The PDK used here is IHP SG13G2 with a modified .lib file: the timing, capacitance and power values were changed, while the .lef, .gds and wire RC files are unchanged. All results below are for the modified .lib, and differ from what the original PDK gives.

## src/rtl/alu_seq.sv

```systemverilog
// Registered ALU for the multi-cycle CPU's EX stage. Single-cycle ops complete in one cycle.
// MUL (shift-add) and DIV (restoring) iterate for WIDTH cycles behind a valid/ready handshake.
module alu_seq #(
    parameter int WIDTH = 16
) (
    input  logic             clk,
    input  logic             reset_n,
    input  logic             in_valid,
    output logic             in_ready,
    input  logic [3:0]       op,
    input  logic [WIDTH-1:0] a,
    input  logic [WIDTH-1:0] b,
    output logic             out_valid,
    output logic [WIDTH-1:0] result,
    output logic [WIDTH-1:0] result_hi,
    output logic             zero,
    output logic             neg,
    output logic             ovf,
    output logic             div0,
    output logic             bcond
);

    localparam int CW = $clog2(WIDTH + 1);

    localparam logic [3:0] OP_ADD   = 4'd0;
    localparam logic [3:0] OP_SUB   = 4'd1;
    localparam logic [3:0] OP_AND   = 4'd2;
    localparam logic [3:0] OP_ORR   = 4'd3;
    localparam logic [3:0] OP_NOT   = 4'd4;
    localparam logic [3:0] OP_TCP   = 4'd5;
    localparam logic [3:0] OP_SHL   = 4'd6;
    localparam logic [3:0] OP_SHR   = 4'd7;
    localparam logic [3:0] OP_LHI   = 4'd8;
    localparam logic [3:0] OP_PASSA = 4'd9;
    localparam logic [3:0] OP_BNE   = 4'd10;
    localparam logic [3:0] OP_BEQ   = 4'd11;
    localparam logic [3:0] OP_BGZ   = 4'd12;
    localparam logic [3:0] OP_BLZ   = 4'd13;
    localparam logic [3:0] OP_MUL   = 4'd14;
    localparam logic [3:0] OP_DIV   = 4'd15;

    typedef enum logic [1:0] {IDLE, RUN, DONE} state_t;

    state_t           state_reg;
    logic [3:0]       op_reg;
    logic [WIDTH-1:0] a_reg;
    logic [WIDTH-1:0] b_reg;
    logic [WIDTH-1:0] acc_hi_reg;
    logic [WIDTH-1:0] acc_lo_reg;
    logic [CW-1:0]    cnt_reg;

    // Single-cycle datapath, evaluated straight from the request inputs.
    logic [WIDTH-1:0] sum;
    logic [WIDTH-1:0] diff;
    logic [WIDTH-1:0] sc_result;
    logic [WIDTH-1:0] sc_hi;
    logic             sc_ovf;
    logic             sc_div0;
    logic             sc_bcond;
    logic             is_long;

    assign sum     = a + b;
    assign diff    = a - b;
    assign is_long = (op == OP_MUL) || ((op == OP_DIV) && (b != '0));

    always_comb begin
        sc_result = '0;
        sc_hi     = '0;
        sc_ovf    = 1'b0;
        sc_div0   = 1'b0;
        sc_bcond  = 1'b0;
        case (op)
            OP_ADD: begin
                sc_result = sum;
                sc_ovf    = (a[WIDTH-1] == b[WIDTH-1]) && (sum[WIDTH-1] != a[WIDTH-1]);
            end
            OP_SUB: begin
                sc_result = diff;
                sc_ovf    = (a[WIDTH-1] != b[WIDTH-1]) && (diff[WIDTH-1] != a[WIDTH-1]);
            end
            OP_AND:   sc_result = a & b;
            OP_ORR:   sc_result = a | b;
            OP_NOT:   sc_result = ~a;
            OP_TCP:   sc_result = ~a + 1'b1;
            OP_SHL:   sc_result = {a[WIDTH-2:0], 1'b0};
            OP_SHR:   sc_result = {a[WIDTH-1], a[WIDTH-1:1]};
            OP_LHI:   sc_result = {b[WIDTH/2-1:0], {(WIDTH/2){1'b0}}};
            OP_PASSA: sc_result = a;
            OP_BNE:   sc_bcond  = (a != b);
            OP_BEQ:   sc_bcond  = (a == b);
            OP_BGZ:   sc_bcond  = !a[WIDTH-1] && (a != '0);
            OP_BLZ:   sc_bcond  = a[WIDTH-1];
            OP_DIV: begin
                // Only reached on the single-cycle path when b is zero.
                sc_result = '1;
                sc_hi     = a;
                sc_div0   = 1'b1;
            end
            default: ;
        endcase
    end

    // One iteration step: acc_lo holds the multiplier (MUL) or the dividend/quotient (DIV).
    logic [WIDTH:0]   mul_sum;
    logic [WIDTH:0]   div_shift;
    logic             div_ge;
    logic [WIDTH:0]   div_trial;
    logic [WIDTH-1:0] step_hi;
    logic [WIDTH-1:0] step_lo;

    assign mul_sum   = {1'b0, acc_hi_reg} + (acc_lo_reg[0] ? {1'b0, a_reg} : '0);
    assign div_shift = {acc_hi_reg, acc_lo_reg[WIDTH-1]};
    assign div_ge    = (div_shift >= {1'b0, b_reg});
    assign div_trial = div_shift - {1'b0, b_reg};

    always_comb begin
        if (op_reg == OP_DIV) begin
            step_hi = div_ge ? div_trial[WIDTH-1:0] : div_shift[WIDTH-1:0];
            step_lo = {acc_lo_reg[WIDTH-2:0], div_ge};
        end else begin
            step_hi = mul_sum[WIDTH:1];
            step_lo = {mul_sum[0], acc_lo_reg[WIDTH-1:1]};
        end
    end

    assign in_ready = (state_reg != RUN);

    always_ff @(posedge clk or negedge reset_n) begin
        if (!reset_n) begin
            state_reg  <= IDLE;
            op_reg     <= '0;
            a_reg      <= '0;
            b_reg      <= '0;
            acc_hi_reg <= '0;
            acc_lo_reg <= '0;
            cnt_reg    <= '0;
            out_valid  <= 1'b0;
            result     <= '0;
            result_hi  <= '0;
            zero       <= 1'b1;
            neg        <= 1'b0;
            ovf        <= 1'b0;
            div0       <= 1'b0;
            bcond      <= 1'b0;
        end else begin
            out_valid <= 1'b0;
            case (state_reg)
                IDLE, DONE: begin
                    if (in_valid) begin
                        op_reg <= op;
                        a_reg  <= a;
                        b_reg  <= b;
                        if (is_long) begin
                            state_reg  <= RUN;
                            cnt_reg    <= CW'(WIDTH);
                            acc_hi_reg <= '0;
                            acc_lo_reg <= (op == OP_MUL) ? b : a;
                        end else begin
                            state_reg <= DONE;
                            out_valid <= 1'b1;
                            result    <= sc_result;
                            result_hi <= sc_hi;
                            zero      <= (sc_result == '0);
                            neg       <= sc_result[WIDTH-1];
                            ovf       <= sc_ovf;
                            div0      <= sc_div0;
                            bcond     <= sc_bcond;
                        end
                    end else begin
                        state_reg <= IDLE;
                    end
                end
                RUN: begin
                    acc_hi_reg <= step_hi;
                    acc_lo_reg <= step_lo;
                    cnt_reg    <= cnt_reg - 1'b1;
                    // Last step: publish the step result directly rather than waiting a cycle.
                    if (cnt_reg == CW'(1)) begin
                        state_reg <= DONE;
                        out_valid <= 1'b1;
                        result    <= step_lo;
                        result_hi <= step_hi;
                        zero      <= (step_lo == '0);
                        neg       <= step_lo[WIDTH-1];
                        ovf       <= 1'b0;
                        div0      <= 1'b0;
                        bcond     <= 1'b0;
                    end
                end
                default: state_reg <= IDLE;
            endcase
        end
    end

endmodule

```

## config.mk

```make
export PLATFORM = ihp-sg13g2
export DESIGN_NAME = alu_seq
export DESIGN_NICKNAME = d
export VERILOG_FILES = /design/src/rtl/alu_seq.sv
export SDC_FILE = /design/constraint.sdc
export NUM_CORES = 1
export LEC_CHECK = 0
export ABC_AREA = 1
export BUFFER_PORTS_ARGS = -buffer_cell sg13g2_buf_2
export CAP_MARGIN = 25
export CORE_MARGIN = 18
export CORE_UTILIZATION = 25
export DETAILED_ROUTE_END_ITERATION = 8
export LIB_FILES = /design/modified/sg13g2_stdcell_typ_1p20V_25C.lib
export PLACE_DENSITY_LB_ADDON = 0.25
export SLEW_MARGIN = 20
export SYNTH_ARGS = -nofsm -noshare
export SYNTH_HDL_FRONTEND = slang
export SYNTH_SLANG_ARGS = --single-unit
```

## constraint.sdc

```tcl
create_clock -name clk -period 1.4 [get_ports clk]
set_input_delay 0.28 -clock clk [delete_from_list [all_inputs] [get_ports clk]]
set_output_delay 0.28 -clock clk [all_outputs]
set_load 0.01 [all_outputs]
```

## ihp-sg13g2_excerpts/config.mk

```make
# From ihp-sg13g2/config.mk (excerpt)
# A value set with ?= is a default, which the design's own settings replace.
export DONT_USE_CELLS += \
sg13g2_lgcp_1 \
sg13g2_sighold \
sg13g2_slgcp_1 \
sg13g2_dfrbp_2
export MIN_ROUTING_LAYER    ?= Metal2
export MAX_ROUTING_LAYER    ?= Metal5
```

## ihp-sg13g2_excerpts/tech.lef

```lef
# From ihp-sg13g2/lef/sg13g2_tech.lef (excerpt)
LAYER Metal2
  TYPE ROUTING ;
  DIRECTION VERTICAL ;
  PITCH 0.48 ;
  WIDTH 0.20 ;
END Metal2
LAYER Metal3
  TYPE ROUTING ;
  DIRECTION HORIZONTAL ;
  PITCH 0.42 ;
  WIDTH 0.20 ;
END Metal3
LAYER Metal4
  TYPE ROUTING ;
  DIRECTION VERTICAL ;
  PITCH 0.48 ;
  WIDTH 0.20 ;
END Metal4
LAYER Metal5
  TYPE ROUTING ;
  DIRECTION HORIZONTAL ;
  PITCH 0.42 ;
  WIDTH 0.20 ;
END Metal5
# From ihp-sg13g2/lef/sg13g2_stdcell.lef (excerpt)
SITE CoreSite
  CLASS CORE ;
  SIZE 0.48 BY 3.78 ;
END CoreSite
```

## ihp-sg13g2_excerpts/setRC.tcl

```tcl
# From ihp-sg13g2/setRC.tcl (excerpt)
# Resistance in kohm and capacitance in pF, per um of wire. Final timing uses extracted values instead.
set_layer_rc -layer Metal2 -resistance 2.53519E-03 -capacitance 1.69121E-04
set_layer_rc -layer Metal3 -resistance 1.54329E-03 -capacitance 1.82832E-04
set_layer_rc -layer Metal4 -resistance 6.31424E-04 -capacitance 1.66454E-04
set_layer_rc -layer Metal5 -resistance 6.84051E-04 -capacitance 8.57431E-05
set_wire_rc -signal -resistance 2.07259E-03 -capacitance 1.73072E-04
set_wire_rc -clock -resistance 2.48603E-03 -capacitance 1.44812E-04
```

## ihp-sg13g2_excerpts/modified/cells.lib

```liberty
/* modified .lib: these are not the original PDK's values */
/* An excerpt, not the whole library; the values are the modified ones that the flow read. It holds,
   for a selection of cell families, the type with the most instances after synthesis of run 1. It
   also covers part of the worst setup path after layout of run 1. Delay tables are given for some
   arcs of that path, cut to the rows and columns near its slews and loads. The other tables are
   samples, cut to their first index points. Everything else is left out. */
/* /design/modified/sg13g2_stdcell_typ_1p20V_25C.lib (modified) */
library (sg13g2_stdcell_typ_1p20V_25C) {
  delay_model : table_lookup;
  capacitive_load_unit (1,pf);
  leakage_power_unit : "1pW";
  time_unit : "1ns";
  voltage_unit : "1V";
  nom_voltage : 1.2;
  power_lut_template (POWER_7x7ds1) {
    variable_1 : input_transition_time;
    variable_2 : total_output_net_capacitance;
  }
  lu_table_template (TIMING_DELAY_7x7ds1) {
    variable_1 : input_net_transition;
    variable_2 : total_output_net_capacitance;
  }
  power_lut_template (passive_POWER_7x1ds1) {
    variable_1 : input_transition_time;
  }
  cell (sg13g2_a21oi_1) {
    area : 9.072;
    cell_leakage_power : 157.978;
    pin (Y) {
      direction : "output";
      function : "!((A1*A2)+B1)";
      max_capacitance : 0.3;
      timing () {
        related_pin : "A1";
        timing_sense : negative_unate;
        timing_type : combinational;
        cell_rise (TIMING_DELAY_7x7ds1) {
          index_1 ("0.0186, 0.0966");
          index_2 ("0.001, 0.0234");
          values ( \
            "0.0426883, 0.16262", \
            "0.0661095, 0.192157" \
          );
        }
      }
    }
    pin (A1) {
      direction : "input";
      capacitance : 0.00286322;
    }
    pin (A2) {
      direction : "input";
      capacitance : 0.00289702;
    }
    pin (B1) {
      direction : "input";
      capacitance : 0.00273438;
    }
  }
  cell (sg13g2_buf_1) {
    area : 7.2576;
    cell_leakage_power : 83.8409;
    pin (X) {
      direction : "output";
      function : "A";
      max_capacitance : 0.3;
    }
    pin (A) {
      direction : "input";
      capacitance : 0.00183335;
    }
  }
  cell (sg13g2_buf_2) {
    area : 9.072;
    pin (X) {
      direction : "output";
      function : "A";
      max_capacitance : 0.6;
      timing () {
        related_pin : "A";
        timing_sense : positive_unate;
        timing_type : combinational;
        cell_fall (TIMING_DELAY_7x7ds1) {
          index_1 ("0.0966, 0.174");
          index_2 ("0.001, 0.0468");
          values ( \
            "0.0856493, 0.140931", \
            "0.10664, 0.163598" \
          );
        }
      }
    }
    pin (A) {
      direction : "input";
      capacitance : 0.0021216;
    }
  }
  cell (sg13g2_dfrbpq_1) {
    area : 48.9888;
    cell_leakage_power : 724.933;
    pin (Q) {
      direction : "output";
      function : "IQ";
      max_capacitance : 0.3;
      timing () {
        related_pin : "CLK";
        timing_sense : non_unate;
        timing_type : rising_edge;
        cell_rise (TIMING_DELAY_7x7ds1) {
          index_1 ("0.0186, 0.0966, 0.174");
          index_2 ("0.001, 0.0234");
          values ( \
            "0.131302, 0.186107", \
            "0.162862, 0.21815", \
            "0.184424, 0.23961" \
          );
        }
      }
    }
    pin (CLK) {
      direction : "input";
      capacitance : 0.00254811;
      internal_power () {
        rise_power (passive_POWER_7x1ds1) {
          index_1 ("0.0186, 0.0966, 0.174");
          values ( \
            "0.00806416, 0.00778216, 0.00780144" \
          );
        }
      }
    }
    pin (D) {
      direction : "input";
      capacitance : 0.00130605;
    }
    pin (RESET_B) {
      direction : "input";
      capacitance : 0.00467973;
    }
    ff (IQ,IQN) {
      clear : "RESET_B'";
      clocked_on : "CLK";
      next_state : "D";
    }
  }
  cell (sg13g2_inv_1) {
    area : 5.4432;
    cell_leakage_power : 63.0032;
    pin (Y) {
      direction : "output";
      function : "!(A)";
      max_capacitance : 0.3;
      timing () {
        related_pin : "A";
        timing_sense : negative_unate;
        timing_type : combinational;
        cell_fall (TIMING_DELAY_7x7ds1) {
          index_1 ("0.0186, 0.0966");
          index_2 ("0.001, 0.0234, 0.039");
          values ( \
            "0.0127256, 0.0461748, 0.0682291", \
            "0.0253979, 0.075424, 0.0995085" \
          );
        }
      }
    }
    pin (A) {
      direction : "input";
      capacitance : 0.00298215;
    }
  }
  cell (sg13g2_inv_4) {
    area : 10.8864;
    pin (Y) {
      direction : "output";
      function : "!(A)";
      max_capacitance : 1.2;
      timing () {
        related_pin : "A";
        timing_sense : negative_unate;
        timing_type : combinational;
        cell_fall (TIMING_DELAY_7x7ds1) {
          index_1 ("0.0966, 0.174, 0.3294");
          index_2 ("0.001, 0.0936");
          values ( \
            "0.0204674, 0.0753133", \
            "0.0255577, 0.0970413", \
            "0.0319071, 0.129571" \
          );
        }
      }
    }
    pin (A) {
      direction : "input";
      capacitance : 0.0116699;
    }
  }
  cell (sg13g2_mux2_1) {
    area : 18.144;
    cell_leakage_power : 209.388;
    pin (X) {
      direction : "output";
      function : "(!S*A0)+(S*A1)";
      max_capacitance : 0.3;
      timing () {
        related_pin : "A0";
        timing_sense : positive_unate;
        timing_type : combinational;
        cell_rise (TIMING_DELAY_7x7ds1) {
          index_1 ("0.0186, 0.0966");
          index_2 ("0.001, 0.0234");
          values ( \
            "0.0645429, 0.122237", \
            "0.0935559, 0.151521" \
          );
        }
      }
    }
    pin (A0) {
      direction : "input";
      capacitance : 0.0025303;
    }
    pin (A1) {
      direction : "input";
      capacitance : 0.002625;
    }
    pin (S) {
      direction : "input";
      capacitance : 0.00459578;
    }
  }
  cell (sg13g2_nand2_1) {
    area : 7.2576;
    cell_leakage_power : 60.9342;
    pin (Y) {
      direction : "output";
      function : "!(A*B)";
      max_capacitance : 0.3;
      timing () {
        related_pin : "A";
        timing_sense : negative_unate;
        timing_type : combinational;
        cell_rise (TIMING_DELAY_7x7ds1) {
          index_1 ("0.0186, 0.0966");
          index_2 ("0.001, 0.0234");
          values ( \
            "0.0111318, 0.0425615", \
            "0.0214157, 0.0634614" \
          );
        }
      }
      internal_power () {
        related_pin : "B";
        rise_power (POWER_7x7ds1) {
          index_1 ("0.0186, 0.0966");
          index_2 ("0.001, 0.0234");
          values ( \
            "0.00130434, 0.001403", \
            "0.00120234, 0.00131197" \
          );
        }
      }
    }
    pin (A) {
      direction : "input";
      capacitance : 0.00291479;
    }
    pin (B) {
      direction : "input";
      capacitance : 0.0030079;
    }
  }
  cell (sg13g2_nor2_1) {
    area : 7.2576;
    cell_leakage_power : 73.8019;
    pin (Y) {
      direction : "output";
      function : "!(A+B)";
      max_capacitance : 0.3;
    }
    pin (A) {
      direction : "input";
      capacitance : 0.00307109;
    }
    pin (B) {
      direction : "input";
      capacitance : 0.00294825;
    }
  }
  cell (sg13g2_nor2_2) {
    area : 10.8864;
    pin (Y) {
      direction : "output";
      function : "!(A+B)";
      max_capacitance : 0.3;
      timing () {
        related_pin : "B";
        timing_sense : negative_unate;
        timing_type : combinational;
        cell_rise (TIMING_DELAY_7x7ds1) {
          index_1 ("0.0186, 0.0966");
          index_2 ("0.039, 0.0648, 0.108");
          values ( \
            "0.075387, 0.114276, 0.179184", \
            "0.093561, 0.132722, 0.197814" \
          );
        }
      }
    }
    pin (A) {
      direction : "input";
      capacitance : 0.00586135;
    }
    pin (B) {
      direction : "input";
      capacitance : 0.00566036;
    }
  }
  cell (sg13g2_o21ai_1) {
    area : 9.072;
    cell_leakage_power : 105.111;
    pin (Y) {
      direction : "output";
      function : "!((A1+A2)*B1)";
      max_capacitance : 0.3;
      timing () {
        related_pin : "A1";
        timing_sense : negative_unate;
        timing_type : combinational;
        cell_rise (TIMING_DELAY_7x7ds1) {
          index_1 ("0.0186, 0.0966");
          index_2 ("0.001, 0.0234");
          values ( \
            "0.0474575, 0.158775", \
            "0.0676973, 0.181783" \
          );
        }
      }
      internal_power () {
        related_pin : "B1";
        rise_power (POWER_7x7ds1) {
          index_1 ("0.0186, 0.0966, 0.174");
          index_2 ("0.001, 0.0234");
          values ( \
            "0.000932116, 0.00121478", \
            "0.000847703, 0.00108487", \
            "0.000929313, 0.00100525" \
          );
        }
      }
    }
    pin (A1) {
      direction : "input";
      capacitance : 0.00232637;
    }
    pin (A2) {
      direction : "input";
      capacitance : 0.00230501;
    }
    pin (B1) {
      direction : "input";
      capacitance : 0.00221464;
    }
  }
  cell (sg13g2_or2_1) {
    area : 9.072;
    cell_leakage_power : 159.704;
    pin (X) {
      direction : "output";
      function : "(A+B)";
      max_capacitance : 0.3;
      timing () {
        related_pin : "A";
        timing_sense : positive_unate;
        timing_type : combinational;
        cell_rise (TIMING_DELAY_7x7ds1) {
          index_1 ("0.0186, 0.0966, 0.174");
          index_2 ("0.001, 0.0234");
          values ( \
            "0.042275, 0.0917557", \
            "0.0701478, 0.120021", \
            "0.0881227, 0.138648" \
          );
        }
      }
    }
    pin (A) {
      direction : "input";
      capacitance : 0.00202437;
    }
    pin (B) {
      direction : "input";
      capacitance : 0.00188364;
    }
  }
  cell (sg13g2_xnor2_1) {
    area : 14.5152;
    cell_leakage_power : 247.354;
    pin (Y) {
      direction : "output";
      function : "!(A^B)";
      max_capacitance : 0.3;
      timing () {
        related_pin : "A";
        timing_sense : non_unate;
        timing_type : combinational;
        cell_rise (TIMING_DELAY_7x7ds1) {
          index_1 ("0.0186, 0.0966, 0.174");
          index_2 ("0.001, 0.0234, 0.039");
          values ( \
            "0.0369893, 0.126762, 0.187916", \
            "0.0557177, 0.148636, 0.210038", \
            "0.0673521, 0.16753, 0.229461" \
          );
        }
      }
    }
    pin (A) {
      direction : "input";
      capacitance : 0.00522826;
    }
    pin (B) {
      direction : "input";
      capacitance : 0.00473213;
    }
  }
}
```

The following results are with the modified .lib, not the original.
; ---- Use of the excerpt's cells after synthesis of run 1
[synth_cell_usage]
columns = lib_cell, count, total_area_um2
row1 = nand2_1, 383, 2779.7
row2 = inv_1, 185, 1007.0
row3 = nor2_1, 153, 1110.4
row4 = o21ai_1, 147, 1333.6
row5 = dfrbpq_1, 112, 5486.7
row6 = a21oi_1, 45, 408.2
row7 = buf_1, 36, 261.3
row8 = nor2_2, 15, 163.3
row9 = xnor2_1, 12, 174.2
row10 = buf_2, 12, 108.9
row11 = inv_4, 4, 43.5
row12 = mux2_1, 3, 54.4
row13 = or2_1, 2, 18.1
row14 = types not in the excerpt (19), 452, 4998.0
row15 = all cells, 1561, 17947.4

; ---- Slew, load and delay along the final worst setup path of run 1
; Extracted parasitics: loads include the wires, and delays are computed at the effective capacitance, not at the whole load.
[layout_path_start]
path_type = register to output
launch_clk_at_ns = 0.2433
[layout_path_arcs]
columns = lib_cell, pins, edges, input_wire_delay_ns, in_slew_ns, output_load_pF, arc_delay_ns, out_arrival_ns
row1 = dfrbpq_1, CLK to Q, rise to rise, 0.0000, 0.0237, 0.0045, 0.1418, 0.3851
row2 = inv_1, A to Y, rise to fall, 0.0000, 0.0248, 0.0095, 0.0269, 0.4120
row3 = nor2_2, B to Y, fall to rise, 0.0000, 0.0227, 0.0526, 0.0957, 0.5078
row4 = inv_4, A to Y, rise to fall, 0.0022, 0.1187, 0.0479, 0.0510, 0.5609
row5 = buf_1, A to X, fall to fall, 0.0015, 0.0402, 0.0514, 0.1579, 0.7203
row6 = buf_1, A to X, fall to fall, 0.0004, 0.1438, 0.0405, 0.1701, 0.8908
row7 = buf_2, A to X, fall to fall, 0.0004, 0.1152, 0.0122, 0.1042, 0.9954
[layout_capture]
arrival_ns = 0.9956
required_ns = 1.1200
slack_ns = 0.1244

The following results are with the modified .lib, not the original.
==> metrics.md, run 1 <==
| Metric | Value |
|---|---|
| Metal3 Routed Length | `roughly 23000 um` |
| Worst Hold Class | `in2reg` |
| RSZ-0062 raised after global routing | `no` |
| Fin Setup TNS | `0 ns` |
| Antenna diodes | `0` |
| Total gr overflow | `0` |
| Fin crit share | `91.1%` |
| Max Cap Viol | `0` |
| Synth Area per Inst | `roughly 11 um2` |
| Worst Setup End Kind | `primary output` |
| Post-Route WL | `50800 um` |
| Yosys top cell by area | `dfrbpq_1` |
| Share of layout cells above drive strength 1 | `12.6%` |
| Port buffer count | `77` |
| Critical path required time | `1.12 ns` |
| Slew headroom | `90.9%` |
| Max Root-Sink Buffers | `2` |
| Count leader, synth | `nand2_1` |
| Clock root cell | `buf_8` |
| H-tree levels | `4` |
| Commonest register cell after synthesis | `dfrbpq_1` |
| Crit Path Class | `reg2out` |
| Setup violators final | `0` |
| Initial antenna violation count | `0` |
| Status | `complete, but fails checks` |
| Pins over their fanout limit | `1` |
| Final ANT Viol Nets | `0` |
| Layout area overhead | `7.26%` |
| Power per cell area | `524 nW/um2` |
| CTS sink cnt | `112` |
| Clk_skew | `0.0151 ns` |
| Leak | `between 2000 and 2500 nW` |
| Synth cell types | `32` |
| Placed cell area | `18500 um2` |
| GP Congestion | `0.478` |
| Syn Inst Count | `roughly 1600` |
| First-pass GRT wire length | `76000 um` |
| Worst VDD drop | `0.0171 V` |
| Die area | `92400 um2` |
| Core Box Area | `just over 70000 um2` |
| Post-DR wirelength/cell | `about 30 um` |
| Top cells by count, synth | `nand2_1 (383), inv_1 (185), nor2_1 (153)` |
| Vias per cell | `6.03` |
| Failing checks | `max-fanout violations` |
| Vias post-DR | `10380` |
| Final std cells w/o fill | `1721` |
| CTS tree | `built` |
| Vias in the first global route | `10474` |
| Max Slew Vio Count | `0` |
| Placed Cells | `roughly 1700` |
| Metal4 routed WL | `1620 um` |
| Fmax | `784 MHz` |
| # Taps | `0` |
| Fin nets | `1762` |
| Die X-Extent | `304 um` |
| Pin count of the biggest net entering global routing | `17` |
| Core Rows | `70` |
| Routed length on Metal2 | `25700 um` |
| Final instance area | `19300 um2` |
| DRC Markers | `0` |
| Gr usage total | `7.22%` |
| Crit-path max FO | `8` |
| Crit path time final | `about 1.3 ns` |
| CTS clk-pin slew, worst paths | `0.02 ns` |
| # Post-CTS Setup Buffers | `0` |
| Post-DP HPWL | `43300 um` |
| Top cell type's share of synthesized area | `30.6%` |
| Die extent in y | `slightly above 300 um` |
| WP data arrival | `1.00 ns` |
| Worst-margin pin slew | `0.229 ns` |
| Final Hold Vio Count | `0` |
| Register bit count reported by yosys | `112` |
| Synthesis Warnings | `1` |
| Post-Syn Area | `17900 um2` |
| Clock latency on the worst-skew pair | `0.25 ns` |
| Starting Density | `between 20 and 30%` |
| Top post-synthesis cells by area | `dfrbpq_1 (31%), nand2_1 (15%), o21ai_1 (7.4%)` |
| Startpoint Class | `register` |
| Seq/Total Area, Yosys | `30.6%` |
| Total CTS buffers | `17` |
| Pre-antenna DRT Iters | `4` |
| IO Count | `78` |
| Syn nets | `1600` |
| Iter 0 DRT Violations | `621` |
==> worst paths after layout <==
kind | slack (ns) | cells past startpoint | to | from
worst max register to register | 0.17 | 26 | result_hi[14]$_DFFE_PN0P_ | acc_lo_reg[0]$_DFFE_PN0P_
worst min register to register | 0.21 | 2 | ovf$_DFFE_PN0P_ | ovf$_DFFE_PN0P_
worst min-delay path | 0.19 | 3 | op_reg[1]$_DFFE_PN0P_ | op[1]
worst max-delay path | 0.12 | 6 | in_ready | state_reg[0]$_DFFE_PN0P_
min in group asynchronous | 0.27 | 1 | result_hi[11]$_DFFE_PN0P_ | reset_n
max in group asynchronous | 0.68 | 3 | acc_lo_reg[2]$_DFFE_PN0P_ | reset_n
==> per-layer routing <==
layer | global-route usage (%) | share of wire (%) | up-vias
Metal1 | - | - | 5355
Metal2 | 17.5 | 51 | 4769
Metal3 | 11.9 | 46 | 254
Metal4 | 0.00460 | 3.2 | 2
Metal5 | 0 | 0.020 | -
==> cells by family (layout without fill, tap and decap cells) <==
| family | count (synthesis) | after routing | synth area share (%) |
|---|---|---|---|
| and+or+nand+nor | 910 | 910 | 42.1 |
| DFF | 112 | 112 | 30.6 |
| buffers and inverters | 296 | 456 | 13.9 |
| muxes | 3 | 3 | 0.303 |
| xor gates and xnor gates | 18 | 18 | 1.46 |
| AOI/OAI and AO/OA | 222 | 222 | 11.7 |
==> cell type report <==
type | count | area [um2]
fillers | 5020 | 51500
inverters | 208 | 1190
repair buffers | 231 | 1860
flip-flops and latches | 112 | 5490
multi-input cells | 1153 | 9970
clock buffers | 17 | 749
==> stage by stage <==
stage	util, %	hold slack (ns)	power, mW	setup WS (ns)
6_report	27.2	0.193	10.1	0.124
5_1_grt	27.2	0.136	10.9	0.000741
4_1_cts	27.2	0.168	10.2	0.0929
3_5_place_dp	26.1	0.202	8.26	-0.0230
3_3_place_gp	26.1	0.202	8.24	-0.00724
2_1_floorplan	-	0.199	6.97	0.269
==> worst max-delay path: stages, from the launching register on <==
cell and delay [ns]:
dfrbpq_1 0.14, inv_1 0.03, nor2_2 0.10, inv_4 0.05, buf_1 0.16, buf_1 0.17, buf_2 0.10
==> cell usage in the layout, fill, tap and decap left out, types with 18 or more instances in the layout <==
master	synthesis	final
nor2_1	153	152
inv_2	19	19
dfrbpq_1	112	112
buf_1	36	132
o21ai_1	147	147
a21oi_1	45	45
nand2_2	58	58
buf_2	12	99
nand4_1	25	25
nand2b_1	60	60
nor2b_1	35	35
nand2_1	383	383
nor3_1	37	37
inv_1	185	185
nand3_1	110	110
a22oi_1	18	18
==> what timing repair did <==
action	CTS	global route
endpoints found under the setup margin	1	3
resized for setup	1	1
hold buffers	0	0
pin swaps	0	0
==> power breakdown <==
group          switching [mW]  internal [mW]
Clock                   0.871           1.00
Combinational            2.52           1.13
Sequential              0.428           4.13
Total                    3.82           6.26
Power figures use the tool's default switching activity.
==> inputs of run 2 (changes only) <==
==> constraint.sdc (replaced) <==
create_clock -name clk -period 1.4 [get_ports clk]
set_input_delay 0 -clock clk [delete_from_list [all_inputs] [get_ports clk]]
set_output_delay 0 -clock clk [all_outputs]
set_load 0.1 [all_outputs]
The following results are with the modified .lib, not the original.
==> run 2 against run 1 <==
Effect of this change:
- the run still ends with max-fanout violations unresolved
- final area up 0.29%
- utilization up 0.079 points
- count of clock-buffer cells in the layout stayed put
- sequential cell count unchanged
- worst hold slack worse by 0.17 ns
- sequential share of layout area fell by 0.083 points
- total power is 12% higher
- non-clock buffer count down 20
- setup slack improved by 0.049 ns
- first-iteration DRC count decreased by 11%
- sequential power barely moved
- critical endpoint is now zero$_DFFE_PN1P_
- largest power group is now combinational logic
==> metrics.md, run 2 (synthesis gave the netlist of run 1 again) <==
| Metric | Value |
|---|---|
| Status | `complete, but fails checks (unchanged)` |
| Failing checks | `max-fanout violations (unchanged)` |
| Slew headroom | `90.4% (was 90.9%)` |
| Fin worst setup slack | `0.174 ns (was 0.124 ns)` |
| Starting Density | `25.4% (unchanged)` |
| Max Slew Vio Count | `0 (unchanged)` |
| Final std cells w/o fill | `1701 (was 1721)` |
| Total CTS buffers | `17 (unchanged)` |
| Final Hold Vio Count | `0 (unchanged)` |
| Total gr overflow | `0 (unchanged)` |
| Fin nets | `1742 (was 1762)` |
| # Post-CTS Setup Buffers | `0 (unchanged)` |
| Vias in the first global route | `10319 (was 10474)` |
| Max Cap Viol | `0 (unchanged)` |
| Worst Setup End Kind | `register (was primary output)` |
| Core Rows | `70 (unchanged)` |
| Share of layout cells above drive strength 1 | `12.3% (was 12.6%)` |
| Setup violators final | `0 (unchanged)` |
| First-pass GRT wire length | `73700 um (was 76000 um)` |
| Pre-antenna DRT Iters | `5 (was 4)` |
| Post-DR wirelength/cell | `29.3 um (was 29.5 um)` |
| CTS tree | `built (unchanged)` |
| Post-DP HPWL | `42200 um (was 43300 um)` |
| Gr usage total | `7.03% (was 7.22%)` |
| Fin Setup TNS | `0 ns (unchanged)` |
| Crit-path max FO | `8 (unchanged)` |
| Commonest non-fill, non-tap cells in the layout | `nand2_1 (383), inv_1 (185), nor2_1 (153) (was nand2_1 (383), inv_1 (185), nor2_1 (152))` |
| Vias post-DR | `10184 (was 10380)` |
| H-tree levels | `4 (unchanged)` |
| IO Count | `78 (unchanged)` |
| Worst-margin pin slew | `0.240 ns (was 0.229 ns)` |
| Metal4 routed WL | `1190 um (was 1620 um)` |
| Die extent in y | `304 um (unchanged)` |
| Post-place setup slack | `0.131 ns (was -0.0230 ns)` |
| Leak | `2320 nW (was 2330 nW)` |
| Critical path required time | `1.55 ns (was 1.12 ns)` |
| Crit Path Class | `in2reg (was reg2out)` |
| WHS | `0.0215 ns (was 0.193 ns)` |
| Worst R2R Path Depth | `27 (was 26)` |
| CTS sink cnt | `112 (unchanged)` |
| Die area | `92400 um2 (unchanged)` |
| Initial antenna violation count | `0 (unchanged)` |
| # Taps | `0 (unchanged)` |
| Final ANT Viol Nets | `0 (unchanged)` |
| Pin count of the biggest net entering global routing | `17 (unchanged)` |
| Post-Route WL | `49800 um (was 50800 um)` |
| Layout area overhead | `7.57% (was 7.26%)` |
| Most common cell after layout, fill and taps aside | `nand2_1 (unchanged)` |
| Iter 0 DRT Violations | `552 (was 621)` |
| Die X-Extent | `304 um (unchanged)` |
| WP data arrival | `1.38 ns (was 1.00 ns)` |
| RSZ-0062 raised after global routing | `no (unchanged)` |
| Crit path time final | `1.23 ns (was 1.28 ns)` |
| GP Congestion | `0.475 (was 0.478)` |
| Fmax | `816 MHz (was 784 MHz)` |
| Hold path depth | `3 (unchanged)` |
| Worst VDD drop | `0.00774 V (was 0.0171 V)` |
| Metal3 Routed Length | `23400 um (was 23500 um)` |
| Fin crit share | `87.6% (was 91.1%)` |
| Placed Cells | `1660 (was 1704)` |
| Max Root-Sink Buffers | `2 (unchanged)` |
| Antenna diodes | `0 (unchanged)` |
| Power per cell area | `586 nW/um2 (was 524 nW/um2)` |
| Vias per cell | `5.99 (was 6.03)` |
| Clock root cell | `buf_8 (unchanged)` |
| Clock latency on the worst-skew pair | `0.25 ns (about the same)` |
| Final core utilization | `27.3% (was 27.2%)` |
| Routed length on Metal2 | `25200 um (was 25700 um)` |
| Startpoint Class | `input port (was register)` |
| Core Box Area | `70700 um2 (unchanged)` |
| Worst Hold Class | `in2reg (unchanged)` |
| CTS clk-pin slew, worst paths | `0.02 ns (about the same)` |
| Pins over their fanout limit | `1 (unchanged)` |
| DRC Markers | `0 (unchanged)` |
| Port buffer count | `77 (unchanged)` |
| Clk_skew | `0.00438 ns (was 0.0151 ns)` |
[run 2: cell types whose count changed in the layout (fill, tap and decap cells not counted)]
cell / delta
nor2_2: -1
buf_2: -7
nor2_1: +1
dlygate4sd3_1: +24
buf_1: -37
[run 2: where the power goes]
part           internal [mW]  switching, mW
Clock                   1.00          0.851
Combinational           1.14           3.78
Sequential              4.13          0.408
[run 2: final timing paths]
check                                     startpoint                         end  slack (ns)
setup / recovery                               op[1]            zero$_DFFE_PN1P_        0.17
hold / removal                                  a[5]        a_reg[5]$_DFFE_PN0P_        0.02
setup reg to reg           acc_lo_reg[0]$_DFFE_PN0P_   result_hi[15]$_DFFE_PN0P_        0.18
hold reg to reg               result[14]$_DFFE_PN0P_      result[14]$_DFFE_PN0P_        0.21
max in group asynchronous                    reset_n       b_reg[15]$_DFFE_PN0P_        0.89
min in group asynchronous                    reset_n  acc_hi_reg[13]$_DFFE_PN0P_        0.10
[run 2: area by class of cell]
cell class                 count  area (um2)
clock buffer                  17         749
fill                        5070       51400
inverter                     208        1190
multi-input combinational   1153        9970
sequential                   112        5490
timing repair buffer         211        1920
[run 2: per-stage QoR]
step,cell area [um2],total power [mW]
2_1_floorplan,17900,8.27
3_3_place_gp,18200,9.47
3_5_place_dp,18200,9.48
4_1_cts,19300,11.4
5_1_grt,19300,12.1
6_report,19300,11.3
[run 2: critical path, cell delays in order]
cell,delay [ns]
dlygate4sd3_1,0.31
buf_2,0.08
inv_1,0.03
nand2_1,0.03
inv_1,0.03
nand2_1,0.05
buf_1,0.16
nor2_1,0.04
o21ai_1,0.07
nand3_1,0.04
nor2_1,0.04
nand3_1,0.11
inv_1,0.03
nand2b_1,0.03
nor2_1,0.04
nand2_1,0.03
nor3_1,0.06
nand3_1,0.06
nor2_2,0.03
nand2_2,0.02
nor2_2,0.03
nand2_2,0.02
nand2_2,0.01
nand2_2,0.01
[run 2: routing by layer]
layer	track usage, %	share of wire, %	up-vias
Metal4	0.0184	2.4	0
Metal3	11.9	47	204
Metal1	-	-	5301
Metal5	0	0	-
Metal2	16.7	51	4679
[run 2: repair_timing]
item | 4_1_cts | 5_1_grt
hold buffers | 24 | 0
gates resized for setup | 0 | 4
setup endpoints to repair | 0 | 8
hold endpoints to repair | 31 | 0
==> inputs of run 3 (changes only) <==
--- a/config.mk
+++ b/config.mk
@@ -6,10 +6,10 @@
 export NUM_CORES = 1
 export LEC_CHECK = 0
 export ABC_AREA = 1
-export BUFFER_PORTS_ARGS = -buffer_cell sg13g2_buf_2
+export BUFFER_PORTS_ARGS = -buffer_cell sg13g2_buf_4
 export CAP_MARGIN = 25
 export CORE_MARGIN = 18
-export CORE_UTILIZATION = 25
+export CORE_UTILIZATION = 53
 export DETAILED_ROUTE_END_ITERATION = 8
 export LIB_FILES = /design/modified/sg13g2_stdcell_typ_1p20V_25C.lib
 export PLACE_DENSITY_LB_ADDON = 0.25
The following results are with the modified .lib, not the original.
==> run 3 against run 2 <==
Effect of this change:
- the run still ends with max-fanout violations unresolved
- combinational power up 1%
- first-iteration DRC count up 47%
- non-clock buffer count up 2
- fmax down 3.6%
- final area up 2.6%
- setup slack worse by 0.046 ns
- largest cell class unchanged
==> metrics.md, run 3 (synthesis gave the netlist of run 1 again) <==
| Metric | Value |
|---|---|
| Status | `complete, but fails checks (unchanged)` |
| Failing checks | `max-fanout violations (unchanged)` |
| GP Congestion | `0.528 (was 0.475)` |
| H-tree levels | `4 (unchanged)` |
| Iter 0 DRT Violations | `812 (was 552)` |
| CTS clk-pin slew, worst paths | `0.03 ns (was 0.02 ns)` |
| Pre-antenna DRT Iters | `5 (unchanged)` |
| Fin worst setup slack | `0.128 ns (was 0.174 ns)` |
| Combinational power share | `43.8% (was 43.5%)` |
| Slew headroom | `90.9% (was 90.4%)` |
| Max Cap Viol | `0 (unchanged)` |
| Fillers | `1965 (was 5070)` |
| Leak | `716 nW (was 2320 nW)` |
| Metal3 Routed Length | `18600 um (was 23400 um)` |
| Vias post-DR | `10526 (was 10184)` |
| WP data arrival | `1.40 ns (was 1.38 ns)` |
| Clock root cell | `buf_8 (unchanged)` |
| Fmax | `786 MHz (was 816 MHz)` |
| Vias in the first global route | `10007 (was 10319)` |
| Final std cells w/o fill | `1703 (was 1701)` |
| Core Box Area | `33300 um2 (was 70700 um2)` |
| Max Root-Sink Buffers | `2 (unchanged)` |
| # Taps | `0 (unchanged)` |
| Starting Density | `53.9% (was 25.4%)` |
| Fin Setup TNS | `0 ns (unchanged)` |
| CTS sink cnt | `112 (unchanged)` |
| Final Hold Vio Count | `0 (unchanged)` |
| Routed length on Metal2 | `21400 um (was 25200 um)` |
| DRC Markers | `0 (unchanged)` |
| Placed Cells | `1652 (was 1660)` |
| Fin nets | `1744 (was 1742)` |
| Clk_skew | `0.0198 ns (was 0.00438 ns)` |
| Port buffer count | `77 (unchanged)` |
| Core Rows | `48 (was 70)` |
| Startpoint Class | `input port (unchanged)` |
| Clock latency on the worst-skew pair | `0.25 ns (about the same)` |
| Power, Total | `11.3 mW (about the same)` |
| Fin crit share | `90.9% (was 87.6%)` |
| Die X-Extent | `220 um (was 304 um)` |
| Worst VDD drop | `0.0195 V (was 0.00774 V)` |
| Most common cell after layout, fill and taps aside | `nand2_1 (unchanged)` |
| Post-DP HPWL | `35000 um (was 42200 um)` |
| Die area | `48400 um2 (was 92400 um2)` |
| Power per cell area | `573 nW/um2 (was 586 nW/um2)` |
| Clk pwr share | `16.2% (was 16.4%)` |
| Antenna diodes | `0 (unchanged)` |
| Crit-path max FO | `7 (was 8)` |
| Total CTS buffers | `17 (unchanged)` |
| Die extent in y | `220 um (was 304 um)` |
| Pins over their fanout limit | `1 (unchanged)` |
| Initial antenna violation count | `0 (unchanged)` |
| Gr usage total | `11.8% (was 7.03%)` |
| First-pass GRT wire length | `66100 um (was 73700 um)` |
| Crit path time final | `1.27 ns (was 1.23 ns)` |
| P_int | `6.39 mW (was 6.27 mW)` |
| Metal4 routed WL | `2750 um (was 1190 um)` |
| Post-Route WL | `42700 um (was 49800 um)` |
| Switching Share | `43.7% (was 44.5%)` |
| Vias per cell | `6.18 (was 5.99)` |
| Post-DR wirelength/cell | `25.1 um (was 29.3 um)` |
| CTS tree | `built (unchanged)` |
| Sequential share of power | `40.0% (was 40.1%)` |
| IO Count | `78 (unchanged)` |
| Worst-margin pin slew | `0.229 ns (was 0.240 ns)` |
| Worst Hold Class | `in2reg (unchanged)` |
| RSZ-0062 raised after global routing | `no (unchanged)` |
| Share of layout cells above drive strength 1 | `11.6% (was 12.3%)` |
| Max Slew Vio Count | `0 (unchanged)` |
| Sw power | `4.96 mW (was 5.03 mW)` |
| Setup violators final | `0 (unchanged)` |
| Pin count of the biggest net entering global routing | `17 (unchanged)` |
| Post-place setup slack | `0.209 ns (was 0.131 ns)` |
| Critical path required time | `1.53 ns (was 1.55 ns)` |
| Total gr overflow | `0 (unchanged)` |
| Commonest non-fill, non-tap cells in the layout | `nand2_1 (383), inv_1 (185), nor2_1 (153) (unchanged)` |
| Final ANT Viol Nets | `0 (unchanged)` |
| Worst Setup End Kind | `register (unchanged)` |
| Crit Path Class | `in2reg (unchanged)` |
| Layout area overhead | `10.4% (was 7.57%)` |
## run 3: cell types whose count changed in the layout (fill, tap and decap cells not counted), sizes merged
cell | previous run | this run
dlygate4sd3 | 24 | 34
buf | 204 | 196
## run 3: what timing repair did
action	4_1_cts	5_1_grt
endpoints found under the hold margin	49	1
hold buffers	33	1
setup buffers	0	0
resized for setup	0	0
## run 3: layout make-up
class	count	area, um2	area share (%)
multi-input combinational	1153	9970	50.3
sequential	112	5490	27.7
timing repair buffer	213	2420	12.2
inverter	208	1190	6.00
clock buffer	17	749	3.78
## run 3: path summary, 6_finish.rpt
kind,startpoint,end,slack [ns],cells past startpoint
worst max-delay path,op[0],result[9]$_DFFE_PN0P_,0.13,11
worst min-delay path,a[4],a_reg[4]$_DFFE_PN0P_,0.04,4
worst max register to register,acc_lo_reg[0]$_DFFE_PN0P_,result_hi[15]$_DFFE_PN0P_,0.18,27
worst min register to register,a_reg[12]$_DFFE_PN0P_,a_reg[12]$_DFFE_PN0P_,0.21,2
max in group asynchronous,reset_n,cnt_reg[2]$_DFFE_PN0P_,0.92,4
min in group asynchronous,reset_n,b_reg[3]$_DFFE_PN0P_,0.06,2
## run 3: stage by stage
step | util (%) | hold WS [ns] | cell area (um2)
finish | 59.5 | 0.0429 | 19800
global route | 59.5 | 0.0140 | 19800
CTS | 59.5 | 0.000209 | 19800
detailed placement | 55.6 | 0.159 | 18500
global placement | 55.6 | 0.153 | 18500
floorplan | - | 0.0815 | 17900
## run 3: worst max-delay path, cell delays in order
cell	delay (ns)
dlygate4sd3_1	0.30
buf_4	0.09
nand2_1	0.07
nor2_2	0.09
a21o_1	0.17
nor2_1	0.05
o21ai_1	0.17
buf_2	0.16
buf_1	0.10
buf_2	0.12
a22oi_1	0.07
## run 3: layer usage
metal | track usage, % | vias to the layer above | part of all wire (%)
Metal5 | 0 | - | 0.021
Metal2 | 30.1 | 4820 | 50
Metal4 | 0.164 | 4 | 6.4
Metal1 | - | 5317 | -
Metal3 | 18.3 | 385 | 43
## run 3: power by group through the flow
| stage | registers (mW) | logic, mW | clock network [mW] |
|---|---|---|---|
| 5_1_grt | 4.62 | 5.46 | 1.97 |
| 3_5_place_dp | 4.55 | 4.88 | 0 |
| 2_1_floorplan | 5.70 | 2.57 | 0 |
| 3_3_place_gp | 4.54 | 4.82 | 0 |
| 6_report | 4.54 | 4.98 | 1.84 |
| 4_1_cts | 4.54 | 4.95 | 1.87 |
